--- src/rtl/circle_sprite_reader.sv ---
// circle_sprite_reader
// Per-scanline reader for the 64x64 circle bitmap ROM. During hblank it
// fetches the ROM row that intersects the next line into a line buffer.
// During active video it turns the pixel counters into a registered
// pixel_on / rgb pair. The sprite position is latched once per frame.
//
// Build option: define CIRCLE_SCALE2X_EN to draw the sprite 128x128. Each
// ROM row then covers two lines and each bit covers two pixels.
//
// Handshake: there is none. line_start and frame_start are single-cycle
// strobes, and rom_data is sampled in LOAD, one cycle after rom_addr settles.
module circle_sprite_reader #(
   parameter int          H_ACTIVE = 640,
   parameter int          V_ACTIVE = 480,
   parameter logic [11:0] COLOR    = 12'hF00
) (
   input  logic        clk,
   input  logic        rst_n,
   input  logic        frame_start,
   input  logic [9:0]  pos_x,
   input  logic [9:0]  pos_y,
   input  logic        line_start,
   input  logic [9:0]  next_line,
   input  logic [9:0]  hcount,
   input  logic        video_on,
   output logic [5:0]  rom_addr,
   input  logic [63:0] rom_data,
   output logic        pixel_on,
   output logic [11:0] rgb,
   output logic        busy
);

`ifdef CIRCLE_SCALE2X_EN
   localparam logic [10:0] SPAN = 11'd128;
`else
   localparam logic [10:0] SPAN = 11'd64;
`endif
   localparam logic [9:0] H_LAST = 10'(H_ACTIVE - 1);
   localparam logic [9:0] V_LAST = 10'(V_ACTIVE - 1);

   typedef enum logic [1:0] {IDLE, ADDR, LOAD} state_t;

   state_t      state;
   logic [9:0]  px_l;
   logic [9:0]  py_l;
   logic [9:0]  py_eff;
   logic        line_valid;
   logic [63:0] line_buf;
   logic [10:0] dy;
   logic [10:0] dx;
   logic        row_in;
   logic        col_in;
   logic [5:0]  row_sel;
   logic [5:0]  bit_sel;
   logic        hit;

   // Row/column offsets and the pixel hit decision. The latch is bypassed
   // into dy so a frame_start coinciding with line_start uses the new pos_y.
   always_comb begin
      py_eff = frame_start ? pos_y : py_l;
      dy     = {1'b0, next_line} - {1'b0, py_eff};
      dx     = {1'b0, hcount} - {1'b0, px_l};
      // The screen-limit terms never trigger for legal counters; they only
      // make clipping explicit at the right and bottom edges.
      row_in = ~dy[10] && (dy < SPAN) && (next_line <= V_LAST);
      col_in = ~dx[10] && (dx < SPAN) && (hcount <= H_LAST);
`ifdef CIRCLE_SCALE2X_EN
      row_sel = dy[6:1];
      bit_sel = 6'd63 - dx[6:1];
`else
      row_sel = dy[5:0];
      bit_sel = 6'd63 - dx[5:0];
`endif
      hit = video_on & line_valid & col_in & line_buf[bit_sel];
   end

   // Sprite position is sampled once per frame so the circle never tears.
   always_ff @(posedge clk) begin
      if (!rst_n) begin
         px_l <= '0;
         py_l <= '0;
      end else if (frame_start) begin
         px_l <= pos_x;
         py_l <= pos_y;
      end
   end

   // Fetch FSM: IDLE -> ADDR (address settles) -> LOAD (capture row) -> IDLE.
   always_ff @(posedge clk) begin
      if (!rst_n) begin
         state      <= IDLE;
         rom_addr   <= '0;
         busy       <= 1'b0;
         line_valid <= 1'b0;
         line_buf   <= '0;
      end else begin
         case (state)
            IDLE: begin
               if (line_start) begin
                  if (row_in) begin
                     rom_addr <= row_sel;
                     busy     <= 1'b1;
                     state    <= ADDR;
                  end else begin
                     line_valid <= 1'b0;
                  end
               end
            end
            ADDR: begin
               state <= LOAD;
            end
            LOAD: begin
               line_buf   <= rom_data;
               line_valid <= 1'b1;
               busy       <= 1'b0;
               state      <= IDLE;
            end
            default: begin
               busy  <= 1'b0;
               state <= IDLE;
            end
         endcase
      end
   end

   // Registered pixel outputs, one cycle behind hcount/video_on.
   always_ff @(posedge clk) begin
      if (!rst_n) begin
         pixel_on <= 1'b0;
         rgb      <= '0;
      end else begin
         pixel_on <= hit;
         rgb      <= hit ? COLOR : 12'h000;
      end
   end

endmodule

--- config.mk ---
export PLATFORM = ihp-sg13g2
export DESIGN_NAME = circle_sprite_reader
export DESIGN_NICKNAME = d
export VERILOG_FILES = /design/src/rtl/circle_sprite_reader.sv
export SDC_FILE = /design/constraint.sdc
export NUM_CORES = 1
export LEC_CHECK = 0
export ABC_AREA = 1
export CORE_ASPECT_RATIO = 1.75
export CORE_MARGIN = 25
export CORE_UTILIZATION = 50
export DETAILED_ROUTE_END_ITERATION = 16
export DONT_BUFFER_PORTS = 1
export HOLD_SLACK_MARGIN = 0.12
export PLACE_DENSITY = 0.65
export SLEW_MARGIN = 20
export SYNTH_ARGS = -nofsm -noshare
export SYNTH_HDL_FRONTEND = slang
export SYNTH_SLANG_ARGS = --single-unit
--- constraint.sdc ---
create_clock -name clk -period 1.6 [get_ports clk]
set_input_delay 0 -clock clk [delete_from_list [all_inputs] [get_ports clk]]
set_output_delay 0 -clock clk [all_outputs]
set_load 0.005 [all_outputs]
# Word level (Yosys, flattened, before mapping)
# Cells that the tools add are included.
[classes]
eq_ne = 5
addsub = 3
mux = 13
n_reduce_logical = 10
order_cmp = 5
bitwise = 6
[op_table]
columns = ["operator", "count"]
rows = [
  ["< comparator 11 x 7 -> 1 bit (second input constant)", 2],
  ["subtractor 10 x 10 -> 11 bit", 2],
  ["2-to-1 mux 12 bit", 1],
  ["<= comparator 10 bit (second input constant)", 1],
  ["<= comparator 10 x 9 -> 1 bit (second input constant)", 1],
  ["2-to-1 mux 10 bit", 1],
  ["AND reduction 3 bit", 3],
  ["< comparator 6 x 7 -> 1 bit (second input constant)", 1],
  ["binary-select mux 1 bit (select 6 bit)", 1],
  ["inequality test 2 bit (second input constant)", 3],
  ["subtractor 6 bit (first input constant)", 1],
  ["2-to-1 mux 1 bit", 5],
  ["logical AND 1 bit", 4],
  ["2-to-1 mux 2 bit", 2],
  ["case mux 1 bit (2 select lines)", 2],
  ["case mux 2 bit (2 select lines)", 1],
  ["bitwise AND 1 bit", 3],
  ["NOT 1 bit", 3],
  ["equality test 2 x 1 -> 1 bit (second input constant)", 1],
  ["equality test 2 bit (second input constant)", 1],
  ["zero test 2 bit", 1],
  ["AND reduction 2 bit", 1],
  ["nonzero test 2 bit", 1],
]
[word_totals]
out_inout_bits = 20
ff_bits = 107

# Logic depth before layout (Yosys ltp)
# Gate-level depths: netlist (run 1).
[logic_depth]
word_depth = 8
ltp_mapped = 18
ltp_nobuf = 16

# Least setup slack after synthesis (run 1)
# Ideal clock, no wire load.
[synth_path]
kind = "reg-to-reg"
from = "register py_l[2]"
to = "register rom_addr[0]"
t_required_ns = 1.481
n_path_buf = 1
setup_time_ns = 0.119
arrival_time_ns = 1.223
stages_incl_launch_ff = 16
setup_slack_ns = 0.258
cell_sequence = "dfrbpq_1 -> inv_1 -> o21ai_1 -> xnor2_1 -> nand2_2 -> nand2_2 -> nand2_2 -> nand2_2 -> nand3_1 -> nand3_1 -> nand2_2 -> nor2b_2 -> buf_8 -> nand2_2 -> nand2b_2 -> nor2b_2"
[synth_via]
elab_chain_len = 6
word_cells_on_any_way = 7
[synth_lines]
columns = ["item", "line", "text"]
rows = [
  ["start: declaration", "45", "logic [9:0] py_l;"],
  ["start signal: assignment", "84", "py_l <= pos_y;"],
  ["2-to-1 mux 10 bit (*)", "n/a", ""],
  ["subtractor 10 x 10 -> 11 bit (*)", "61", "dy = {1'b0, next_line} - {1'b0, py_eff};"],
  ["< comparator 11 x 7 -> 1 bit / NOT 1 bit (equally long branches)", "65", "row_in = ~dy[10] && (dy < SPAN) && (next_line <= V_LAST);"],
  ["logical AND 1 bit (*) (2 in a row)", "65", ""],
  ["AND reduction 3 bit (no line) (*)", "n/a", ""],
  ["end signal: assignment", "101", "rom_addr <= row_sel;"],
  ["end: declaration", "26", "output logic [5:0] rom_addr,"],
]
# Mark *: on every way between the ends. The rest lies on a longest branch, timed or not.
# A chain may end at the register's enable or synchronous reset.

# Worst setup path in the final report (run 1)
[layout_path]
from = "input port frame_start"
to = "register rom_addr[5]"
[layout_via]
elab_chain_len = 6
word_cells_on_any_way = 7
[layout_lines]
columns = ["item", "line", "text"]
rows = [
  ["start: declaration", "19", "input logic frame_start,"],
  ["2-to-1 mux 10 bit (*)", "n/a", ""],
  ["subtractor 10 x 10 -> 11 bit (*)", "61", ""],
  ["< comparator 11 x 7 -> 1 bit / NOT 1 bit (equally long branches)", "65", ""],
  ["logical AND 1 bit (2 in a row)", "65", ""],
  ["AND reduction 3 bit (no line)", "n/a", ""],
]
# Marked as above.

==> results of run 1 <==
critical path, delay by kind of cell:
family,cells,cell delay (ns)
AOI/OAI and AO/OA,2,0.20
buffers and inverters,4,0.66
and+or+nand+nor,11,0.81
per-stage QoR:
| stage | TNS, ns | hold WS (ns) |
|---|---|---|
| after floorplan | 0 | 0.09933 |
| after global placement | 0 | 0.08307 |
| after detailed placement | 0 | 0.08865 |
| after CTS | 0 | -0.07800 |
| after global routing | -0.05685 | 0.1284 |
| final | 0 | 0.1003 |
registers in the layout, summed over array words and instances, names as in the netlist:
name and cells:
rgb 1, line_buf 64, line_valid 1, px_l 10, py_l 10, rom_addr 6
state 2, busy 1
area by class of cell:
| type | count | area (um^2) | share of cell area |
|---|---|---|---|
| clock buffers | 17 | 749.3 | 0.05143 |
| clock inverters | 1 | 5.443 | 0.0003736 |
| inverters | 127 | 705.8 | 0.04844 |
| multi-input cells | 466 | 4177 | 0.2866 |
| flip-flops and latches | 95 | 4658 | 0.3196 |
| tie cells | 103 | 747.5 | 0.05130 |
| repair buffers | 238 | 3529 | 0.2422 |
worst paths after layout:
path	startpoint	endpoint	slack, ns
setup / recovery	frame_start	rom_addr[5]	0.09
hold / removal	frame_start	py_l[5]	0.10
setup reg to reg	px_l[0]	rgb[10]	0.12
hold reg to reg	state[0]	state[1]	0.32
repair_timing:
item                       4_1_cts  5_1_grt
setup buffers                    0        5
setup endpoints to repair        0       39
hold buffers                   172       11
hold endpoints to repair        95        5
resized for setup                0       26
cell usage in the layout, fill, tap and decap left out, drive strengths merged, types with 3 or more instances in the layout:
| cell | n |
|---|---|
| nand2b | 18 |
| inv | 128 |
| nand3 | 21 |
| dlygate4sd3 | 182 |
| dfrbpq | 95 |
| nor2b | 14 |
| a21oi | 97 |
| and2 | 3 |
| xnor2 | 18 |
| buf | 73 |
| nand2 | 127 |
| o21ai | 118 |
| nor2 | 39 |
| tiehi | 95 |
| tielo | 8 |
| nor3 | 5 |
report_power, final:
group          internal [mW]  switching, mW  total [mW]
clock network           1.50          0.708        2.20
registers               3.29         0.0205        3.31
logic                  0.384          0.342       0.726
metal layers:
| metal | track usage | share of wire | wire (um) | vias to the layer above |
|---|---|---|---|---|
| Metal4 | 0.001115 | 0.042 | 986 | 0 |
| Metal3 | 0.1175 | 0.40 | 9347 | 168 |
| Metal1 | - | - | - | 2911 |
| Metal2 | 0.2424 | 0.56 | 13240 | 2503 |
| Metal5 | 0 | 0 | 0 | - |
cell families (layout without fill, tap and decap cells):
group | after synthesis | count (layout) | share of synthesized area
other cells | 2 | 103 | 0.001449
buf+inv | 180 | 383 | 0.1190
flops | 95 | 95 | 0.4645
xor+xnor | 20 | 20 | 0.02898
compound gates | 216 | 216 | 0.1965
simple gates | 230 | 230 | 0.1896
==> flow_summary_export.csv, run 1 <==
group,metric,value,unit
min_path,hold_path_class,"in2reg",
power_and_ir_drop,ir_drop,8.954,mV
synthesis,yosys-top-cells-area,"dfrbpq_1 (46%), o21ai_1 (11%), nand2_1 (8.7%)",
sta,worst_pin_slew,0.2446,ns
cts,cts_sinks,95,
cts,cts.clk_slew.worst_paths,0.03,ns
routing,vias,5582,
floorplan,taps,0,
setup_path,worstPathCellList,"inv_8 -> dlygate4sd3_1 -> buf_2 -> nand2b_1 -> o21ai_1 -> and2_1 -> nor2_1 -> nand2_1 -> nand2_1 -> o21ai_1 -> nand3_1 -> nand2_2 -> nor2b_2 -> buf_2 -> nand3_1 -> nand2_1 -> nor2b_2",
setup_path,crit_path_start_kind,"primary input",
synthesis,ys_seq_elements,95,
power_and_ir_drop,p_leak,450.1,nW
grt,grt_antenna_before_repair,0,
final_layout,final_area,0.01457,mm^2
setup_path,crit_top_cell,"nand2_1",
power_and_ir_drop,powerDensity,428.4,mW/mm^2
final_layout,final_cells,1047,
setup_path,crit_slowest_cell,"dlygate4sd3_1",
cts,cts_buffer_depth,2,
cts,htree_levels,4,
synthesis,ys_seq_area_frac,0.4645,
grt,first_global_vias,5407,
routing,drc,0,
floorplan,row_count,49,
place,postPlaceCellArea,0.01069,mm^2
synthesis,syn_inst,743,
setup_path,critPathMaxStageDelay,0.38,ns
synthesis,synth_top_area_share,0.4645,
routing,via_per_inst,5.331,
place,dpl.hpwl,16.40,mm
floorplan,ios,129,
routing,drt_iter0_markers,358,
floorplan,dieArea,0.03725,mm^2
setup_path,cp_max_fo,8,
final_layout,drive_above_1_share,0.07450,
floorplan,start_util,0.5076,
cts,cts_inserted_buffers,17,
sta,drv_fanout,1,
final_layout,diodes,0,
job,cap_violations,0,
floorplan,design.core.area,0.01974,mm^2
status,failed_checks,"max-fanout violations",
cts,tritoncts,"built",
min_path,min_path_cells,5,
sta,relSlewSlack,0.9025,
synthesis,syn-cell-area,0.01002,mm^2
final_layout,layout.nets,1157,
sta,fmax,662.0,MHz
grt,grt_use_total,0.08670,
routing,routedWlPerCell,22.51,um
floorplan,die_h,237.3,um
final_layout,area_growth,45.44,%
power_and_ir_drop,power.total,6.242,mW
routing,drt-total-wl,23.57,mm
routing,dr.pass1.iters,4,
floorplan,die_x,157.0,um
status,outcome,"finished, violations left",
setup_path,path_class,"in2reg",
synthesis,synth_cell_types,31,
cts,clkLatencyLatePin,0.29,ns
cts,cts-root-buf,"buf_8",
sta,finalMaxSlewViolations,0,
final_layout,fillers,871,
setup_path,arrival,1.69,ns
grt,overflow,0,
synthesis,synth.most_common_cell,"inv_1",
sta,setup_ws,0.08951,ns
routing,ant_nets,0,
place,post-place-cells,840,
sta,rsz0062_at_grt,"yes",
setup_path,crit_required,1.78,ns
synthesis,avgSynthCellArea,13.48,um^2
synthesis,ys_top_cells_by_count,"inv_1 (126), nand2_1 (120), o21ai_1 (118)",
place,gp_congestion,0.5492,
synthesis,ys.flop_type,"dfrbpq_1",
setup_path,endpoint_kind,"register",
sta,skew,0.004441,ns
sta,setup_viol,0,
grt,grt_max_degree,66,
sta,hold_violations,0,
grt,grt_first_pass_wirelength,36.18,mm
synthesis,yosysWarnings,1,
sta,fin_crit_sh,0.9441,
final_layout,final_util,0.7383,
place,port_buffers,0,
synthesis,synth.largest_area_cell,"dfrbpq_1",
setup_path,r2r_cells,15,
place,dpl_worst_slack,0.04137,ns
sta,min_period,1.510,ns
No activity file was read; power rests on OpenSTA's default activity.
==> inputs of run 2 (changes only) <==
GPL_TIMING_DRIVEN = 0   (was not set)
==> flow_summary_export.csv, run 2 (synthesized netlist as in run 1, its figures left out) <==
group,metric,value,unit
final_layout,largest_reg_flops,64,
grt,grt_use_total,0.09670,
sta,hold_violations,0,
final_layout,layout_commonest_cell,"inv_1",
routing,metal2_length,14.45,mm
sta,skew,0.003498,ns
floorplan,start_util,0.5076,
power_and_ir_drop,swShare,0.1807,
power_and_ir_drop,pwr-share-comb,0.139,
sta,hold_ws,0.1346,ns
sta,rsz0062_at_grt,"yes",
sta,fmax,616.8,MHz
setup_path,endpoint_kind,"register",
routing,drt_iter0_markers,377,
final_layout,final_cells,1030,
grt,first_global_vias,5570,
floorplan,ios,129,
floorplan,row_count,49,
setup_path,crit_path_end,"rom_addr[4]",
cts,cts-root-buf,"buf_8",
final_layout,fillers,919,
final_layout,largest-register,"line_buf",
grt,grt_antenna_before_repair,0,
place,post-place-cells,883,
sta,finalMaxSlewViolations,0,
power_and_ir_drop,powerDensity,449.9,mW/mm^2
routing,dr.pass1.iters,5,
routing,metal3_length,9.693,mm
setup_path,cp_max_fo,7,
grt,grt_max_degree,17,
floorplan,die_h,237.3,um
setup_path,crit_start,"py_l[2]",
final_layout,seq_area,0.004658,mm^2
job,cap_violations,0,
final_layout,diodes,0,
routing,ant_nets,0,
power_and_ir_drop,intPower,5.250,mW
setup_path,timing.rr.start,"py_l[2]",
final_layout,top_regs,"line_buf: 64 flops, px_l: 10 flops, py_l: 10 flops",
sta,setup_ws,-0.02125,ns
routing,wl_metal4,1.603,mm
place,dpl_worst_slack,-0.3651,ns
place,port_buffers,0,
cts,cts_buffer_depth,2,
status,failed_checks,"max-fanout violations, negative setup slack",
setup_path,rrSetupSlack,-0.02,ns
min_path,worstHoldStart,"next_line[4]",
floorplan,die_x,157.0,um
floorplan,taps,0,
power_and_ir_drop,p_leak,457.9,nW
power_and_ir_drop,p_sw,1.158,mW
grt,grt_first_pass_wirelength,39.13,mm
cts,clkLatencyLatePin,0.30,ns
setup_path,arrival,1.80,ns
routing,routedWlPerCell,25.01,um
routing,via_per_inst,5.498,
setup_path,crit_required,1.78,ns
power_and_ir_drop,ir_drop,6.897,mV
floorplan,design.core.area,0.01974,mm^2
place,dpl.hpwl,19.53,mm
routing,topRoutingLayerUsed,"Metal5",
setup_path,r2r-end,"rom_addr[4]",
sta,setup_viol,7,
place,gp_congestion,0.5631,
routing,vias,5663,
final_layout,area_growth,42.14,%
sta,min_period,1.621,ns
cts,cts_inserted_buffers,17,
sta,worst_pin_slew,0.2595,ns
setup_path,crit_path_start_kind,"register",
routing,drt-total-wl,25.76,mm
power_and_ir_drop,clock_power_share,0.345,
cts,tritoncts,"built",
final_layout,drive_above_1_share,0.09806,
setup_path,path_class,"reg2reg",
floorplan,dieArea,0.03725,mm^2
power_and_ir_drop,power_frac_seq,0.517,
sta,relSlewSlack,0.8965,
cts,cts.clk_slew.worst_paths,0.03,ns
status,outcome,"finished, violations left",
final_layout,final_cell_mix,"inv_1 (123), o21ai_1 (118), nand2_1 (108)",
final_layout,multi_input_area,0.004240,mm^2
routing,drc,0,
cts,htree_levels,4,
sta,setup_tns,-0.1180,ns
setup_path,r2r_cells,17,
final_layout,layout.nets,1140,
min_path,hold_path_class,"in2reg",
sta,fin_crit_sh,1.013,
grt,overflow,0,
cts,cts_sinks,95,
sta,drv_fanout,1,
[run 2: changes by cell type in the layout (fill, tap and decap cells not counted), moves of 4 or more]
cell / before / now
buf_8: 7 / 11
nand2_1: 119 / 108
nand2_2: 8 / 19
a21oi_1: 96 / 92
dlygate4sd3_1: 182 / 104
buf_16: 16 / 26
buf_2: 21 / 9
a21oi_2: 1 / 5
buf_1: 27 / 86
[run 2: routing by layer]
metal	global-route usage	vias up
Metal1	-	2884
Metal2	0.2743	2519
Metal3	0.1252	256
Metal4	0.004830	4
Metal5	0	-
[run 2: critical path: stages (launching register included)]
cell and delay [ns]:
dfrbpq_1 0.18, inv_2 0.03, o21ai_1 0.14, xnor2_1 0.16, nand2_2 0.08, nand2_2 0.06, nand2_2 0.06, nand2_2 0.04
nand3_1 0.13, buf_1 0.11, nand2_1 0.04, nand2_1 0.05, nor2b_2 0.10, buf_8 0.08, nand2_2 0.04, buf_8 0.09
nand2b_2 0.04, nor2b_2 0.08
[run 2: worst min path at each step]
| stage | to | slack, ns | cells past startpoint |
|---|---|---|---|
| 4_1_cts | py_l[3] | 0.12 | 6 |
| 2_1_floorplan | line_buf[0] | 0.1 | 2 |
| 6_report | rom_addr[4] | 0.13 | 6 |
| 5_1_grt | rom_addr[4] | 0.15 | 6 |
| 3_3_place_gp | line_buf[6] | 0.11 | 2 |
| 3_5_place_dp | line_buf[6] | 0.11 | 2 |
[run 2: power groups by stage]
stage | combinational (mW) | sequential, mW | clock, mW
final | 0.889 | 3.31 | 2.21
after global routing | 0.963 | 3.31 | 2.33
after CTS | 0.842 | 3.31 | 2.24
after detailed placement | 0.517 | 3.34 | 0
after global placement | 0.475 | 3.34 | 0
after floorplan | 0.372 | 3.33 | 0
[run 2: area by class of cell]
cell class | count | share of cell area
sequential | 95 | 0.3270
buffer | 53 | 0.04638
multi-input combinational | 466 | 0.2977
clock buffer | 17 | 0.05262
clock inverter | 1 | 0.0003822
timing repair buffer | 168 | 0.1729
inverter | 127 | 0.05045
tie | 103 | 0.05249
[run 2: through the flow]
stage                     cell area, um^2  total power, mW  utilization
after floorplan                     10750            3.703            -
after global placement              10750            3.811       0.5448
final                               14240            6.408       0.7215
after global routing                14240            6.606       0.7215
after detailed placement            11040            3.855       0.5591
after CTS                           14100            6.392       0.7142
[run 2: timing repair]
action / 4_1_cts / 5_1_grt
pin swaps: 24 / 17
endpoints found under the hold margin: 94 / 0
gates resized for setup: 72 / 15
setup buffers: 18 / 10
cloned: 0 / 0
hold buffers: 104 / 0
endpoints found under the setup margin: 8 / 10
==> inputs of run 3 (changes only) <==
--- a/config.mk
+++ b/config.mk
@@ -7,12 +7,14 @@
 export LEC_CHECK = 0
 export ABC_AREA = 1
+export CELL_PAD_IN_SITES_DETAIL_PLACEMENT = 0
+export CELL_PAD_IN_SITES_GLOBAL_PLACEMENT = 1
 export CORE_ASPECT_RATIO = 1.75
 export CORE_MARGIN = 25
-export CORE_UTILIZATION = 50
+export CORE_UTILIZATION = 48
 export DETAILED_ROUTE_END_ITERATION = 16
 export DONT_BUFFER_PORTS = 1
 export GPL_TIMING_DRIVEN = 0
 export HOLD_SLACK_MARGIN = 0.12
-export PLACE_DENSITY = 0.65
+export PLACE_DENSITY = 0.8
 export SLEW_MARGIN = 20
 export SYNTH_ARGS = -nofsm -noshare
==> constraint.sdc (replaced) <==
create_clock -name clk -period 1.6 [get_ports clk]
set_input_delay 0 -clock clk [delete_from_list [all_inputs] [get_ports clk]]
set_output_delay 0 -clock clk [all_outputs]
set_load 0.02 [all_outputs]
==> flow_summary_export.csv, run 3 (synthesized netlist as in run 1, its figures left out) <==
group,metric,value,unit
sta,setup_tns,-0.01887,ns
floorplan,design.core.area,0.02050,mm^2
routing,ant_nets,0,
status,failed_checks,"max-fanout violations, negative setup slack",
place,gp_congestion,0.5281,
final_layout,drive_above_1_share,0.08407,
final_layout,area_growth,39.57,%
status,outcome,"finished, violations left",
routing,drt-total-wl,25.65,mm
setup_path,crit_start,"px_l[1]",
final_layout,largest-register,"line_buf",
setup_path,cp_max_fo,8,
power_and_ir_drop,ir_drop,5.217,mV
power_and_ir_drop,power_frac_seq,0.519,
place,port_buffers,0,
final_layout,top_regs,"line_buf: 64 flops, px_l: 10 flops, py_l: 10 flops",
setup_path,crit_path_end,"rgb[10]",
setup_path,timing.rr.start,"px_l[1]",
final_layout,final_cell_mix,"inv_1 (125), o21ai_1 (118), nand2_1 (112)",
routing,via_per_inst,5.405,
final_layout,seq_area,0.004658,mm^2
sta,worst_pin_slew,0.2501,ns
sta,finalMaxSlewViolations,0,
sta,setup_viol,1,
floorplan,taps,0,
final_layout,fillers,1001,
setup_path,r2r_cells,15,
power_and_ir_drop,p_sw,1.177,mW
sta,fmax,617.7,MHz
job,cap_violations,0,
final_layout,layout_commonest_cell,"inv_1",
power_and_ir_drop,p_leak,514.0,nW
setup_path,crit_slowest_cell,"dfrbpq_2",
routing,drc,0,
cts,cts_sinks,95,
final_layout,diodes,0,
floorplan,row_count,50,
setup_path,r2r-end,"rgb[10]",
grt,overflow,0,
cts,cts.clk_slew.worst_paths,0.03,ns
grt,grt_max_degree,17,
cts,cts_inserted_buffers,17,
sta,skew,0.003302,ns
sta,hold_ws,0.1351,ns
sta,setup_ws,-0.01887,ns
setup_path,crit_required,1.77,ns
routing,vias,5529,
setup_path,path_class,"reg2reg",
cts,cts-root-buf,"buf_8",
final_layout,multi_input_area,0.004199,mm^2
grt,grt_antenna_before_repair,0,
power_and_ir_drop,swShare,0.1843,
power_and_ir_drop,clock_power_share,0.349,
final_layout,layout.nets,1133,
setup_path,arrival,1.79,ns
power_and_ir_drop,intPower,5.209,mW
routing,drt_iter0_markers,346,
place,dpl.hpwl,19.72,mm
floorplan,die_h,241.1,um
power_and_ir_drop,powerDensity,456.7,mW/mm^2
floorplan,ios,129,
floorplan,die_x,159.2,um
routing,routedWlPerCell,25.07,um
cts,htree_levels,4,
sta,min_period,1.619,ns
power_and_ir_drop,pwr-share-comb,0.132,
cts,tritoncts,"built",
routing,dr.pass1.iters,4,
setup_path,rrSetupSlack,-0.02,ns
setup_path,crit_path_start_kind,"register",
min_path,min_path_cells,6,
min_path,hold_path_class,"in2reg",
final_layout,largest_reg_flops,64,
floorplan,dieArea,0.03839,mm^2
sta,drv_fanout,1,
cts,clkLatencyLatePin,0.30,ns
floorplan,start_util,0.4887,
cts,cts_buffer_depth,2,
setup_path,worstPathCellList,"xnor2_1 -> xnor2_1 -> buf_2 -> buf_8 -> buf_8 -> buf_16 -> o21ai_1 -> nand2_1 -> nand2_2 -> nand2_2 -> nand3_1 -> nand3_1 -> nand2_2 -> nand3_1 -> nor3_2",
sta,relSlewSlack,0.9003,
sta,rsz0062_at_grt,"yes",
setup_path,endpoint_kind,"register",
grt,first_global_vias,5455,
grt,grt_first_pass_wirelength,39.00,mm
sta,fin_crit_sh,1.012,
grt,grt_use_total,0.09111,
sta,hold_violations,0,
setup_path,critPathMaxStageDelay,0.18,ns
-- run 3: cell types whose count changed in the layout (fill, tap and decap cells not counted), moves of 4 or more --
cell,change
buf_8,+5
a21oi_2,-4
buf_1,-7
buf_16,-7
nand2_1,+4
a21oi_1,+4
nand2_2,-4
-- run 3: how the worst min path moves through the flow --
| stage | startpoint | endpoint | slack (ns) |
|---|---|---|---|
| finish | hcount[9] | rgb[10] | 0.14 |
| floorplan | rom_data[0] | line_buf[0] | 0.1 |
| global route | next_line[3] | rom_addr[4] | 0.15 |
| CTS | next_line[8] | line_valid | 0.12 |
| global placement | rom_data[56] | line_buf[56] | 0.11 |
| detailed placement | rom_data[29] | line_buf[29] | 0.10 |
-- run 3: cell type report --
class | count | share of cell area
Sequential cell | 95 | 0.3331
Multi-Input combinational cell | 466 | 0.3002
Timing Repair Buffer | 161 | 0.1670
Clock buffer | 17 | 0.05359
Tie cell | 103 | 0.05346
Inverter | 127 | 0.05112
Buffer | 53 | 0.04113
Clock inverter | 1 | 0.0003893
-- run 3: worst max-delay path: cells and delay by family (launching register included) --
kind            cells  cell delay, ns
simple gates        8            0.59
buf+inv             4            0.36
xor+xnor            2            0.25
flops               1            0.18
compound gates      1            0.10
-- run 3: stage by stage --
stage                       util  setup slack [ns]  instances  instance area [um^2]  power, mW
after floorplan                -            0.2582        844                 10750      3.712
after global placement    0.5244           -0.1760        844                 10750      3.832
after detailed placement  0.5382           -0.4119        883                 11040      3.874
after CTS                 0.6759          -0.03394       1016                 13860      6.383
after global routing      0.6820           -0.1310       1023                 13980      6.581
final                     0.6820          -0.01887       1023                 13980      6.386
-- run 3: repair_timing --
action / in CTS / in global routing
gates resized for setup: 56 / 8
setup endpoints to repair: 8 / 9
pin swaps: 16 / 16
cloned: 0 / 0
hold buffers: 106 / 0
setup buffers: 10 / 8
hold endpoints to repair: 94 / 0
-- run 3: metal layers --
metal | GRT usage | share of wire | up-vias | wire length (um)
Metal1 | - | - | 2881 | -
Metal5 | 0 | 0 | - | 0
Metal2 | 0.2539 | 0.56 | 2477 | 14480
Metal3 | 0.1223 | 0.39 | 171 | 9967
Metal4 | 0.004570 | 0.047 | 0 | 1198
-- run 3: power by group through the flow --
stage,combinational [mW],sequential [mW],clock (mW)
6_report,0.845,3.31,2.23
5_1_grt,0.916,3.31,2.35
4_1_cts,0.802,3.31,2.27
3_5_place_dp,0.533,3.34,0
3_3_place_gp,0.492,3.34,0
2_1_floorplan,0.378,3.33,0
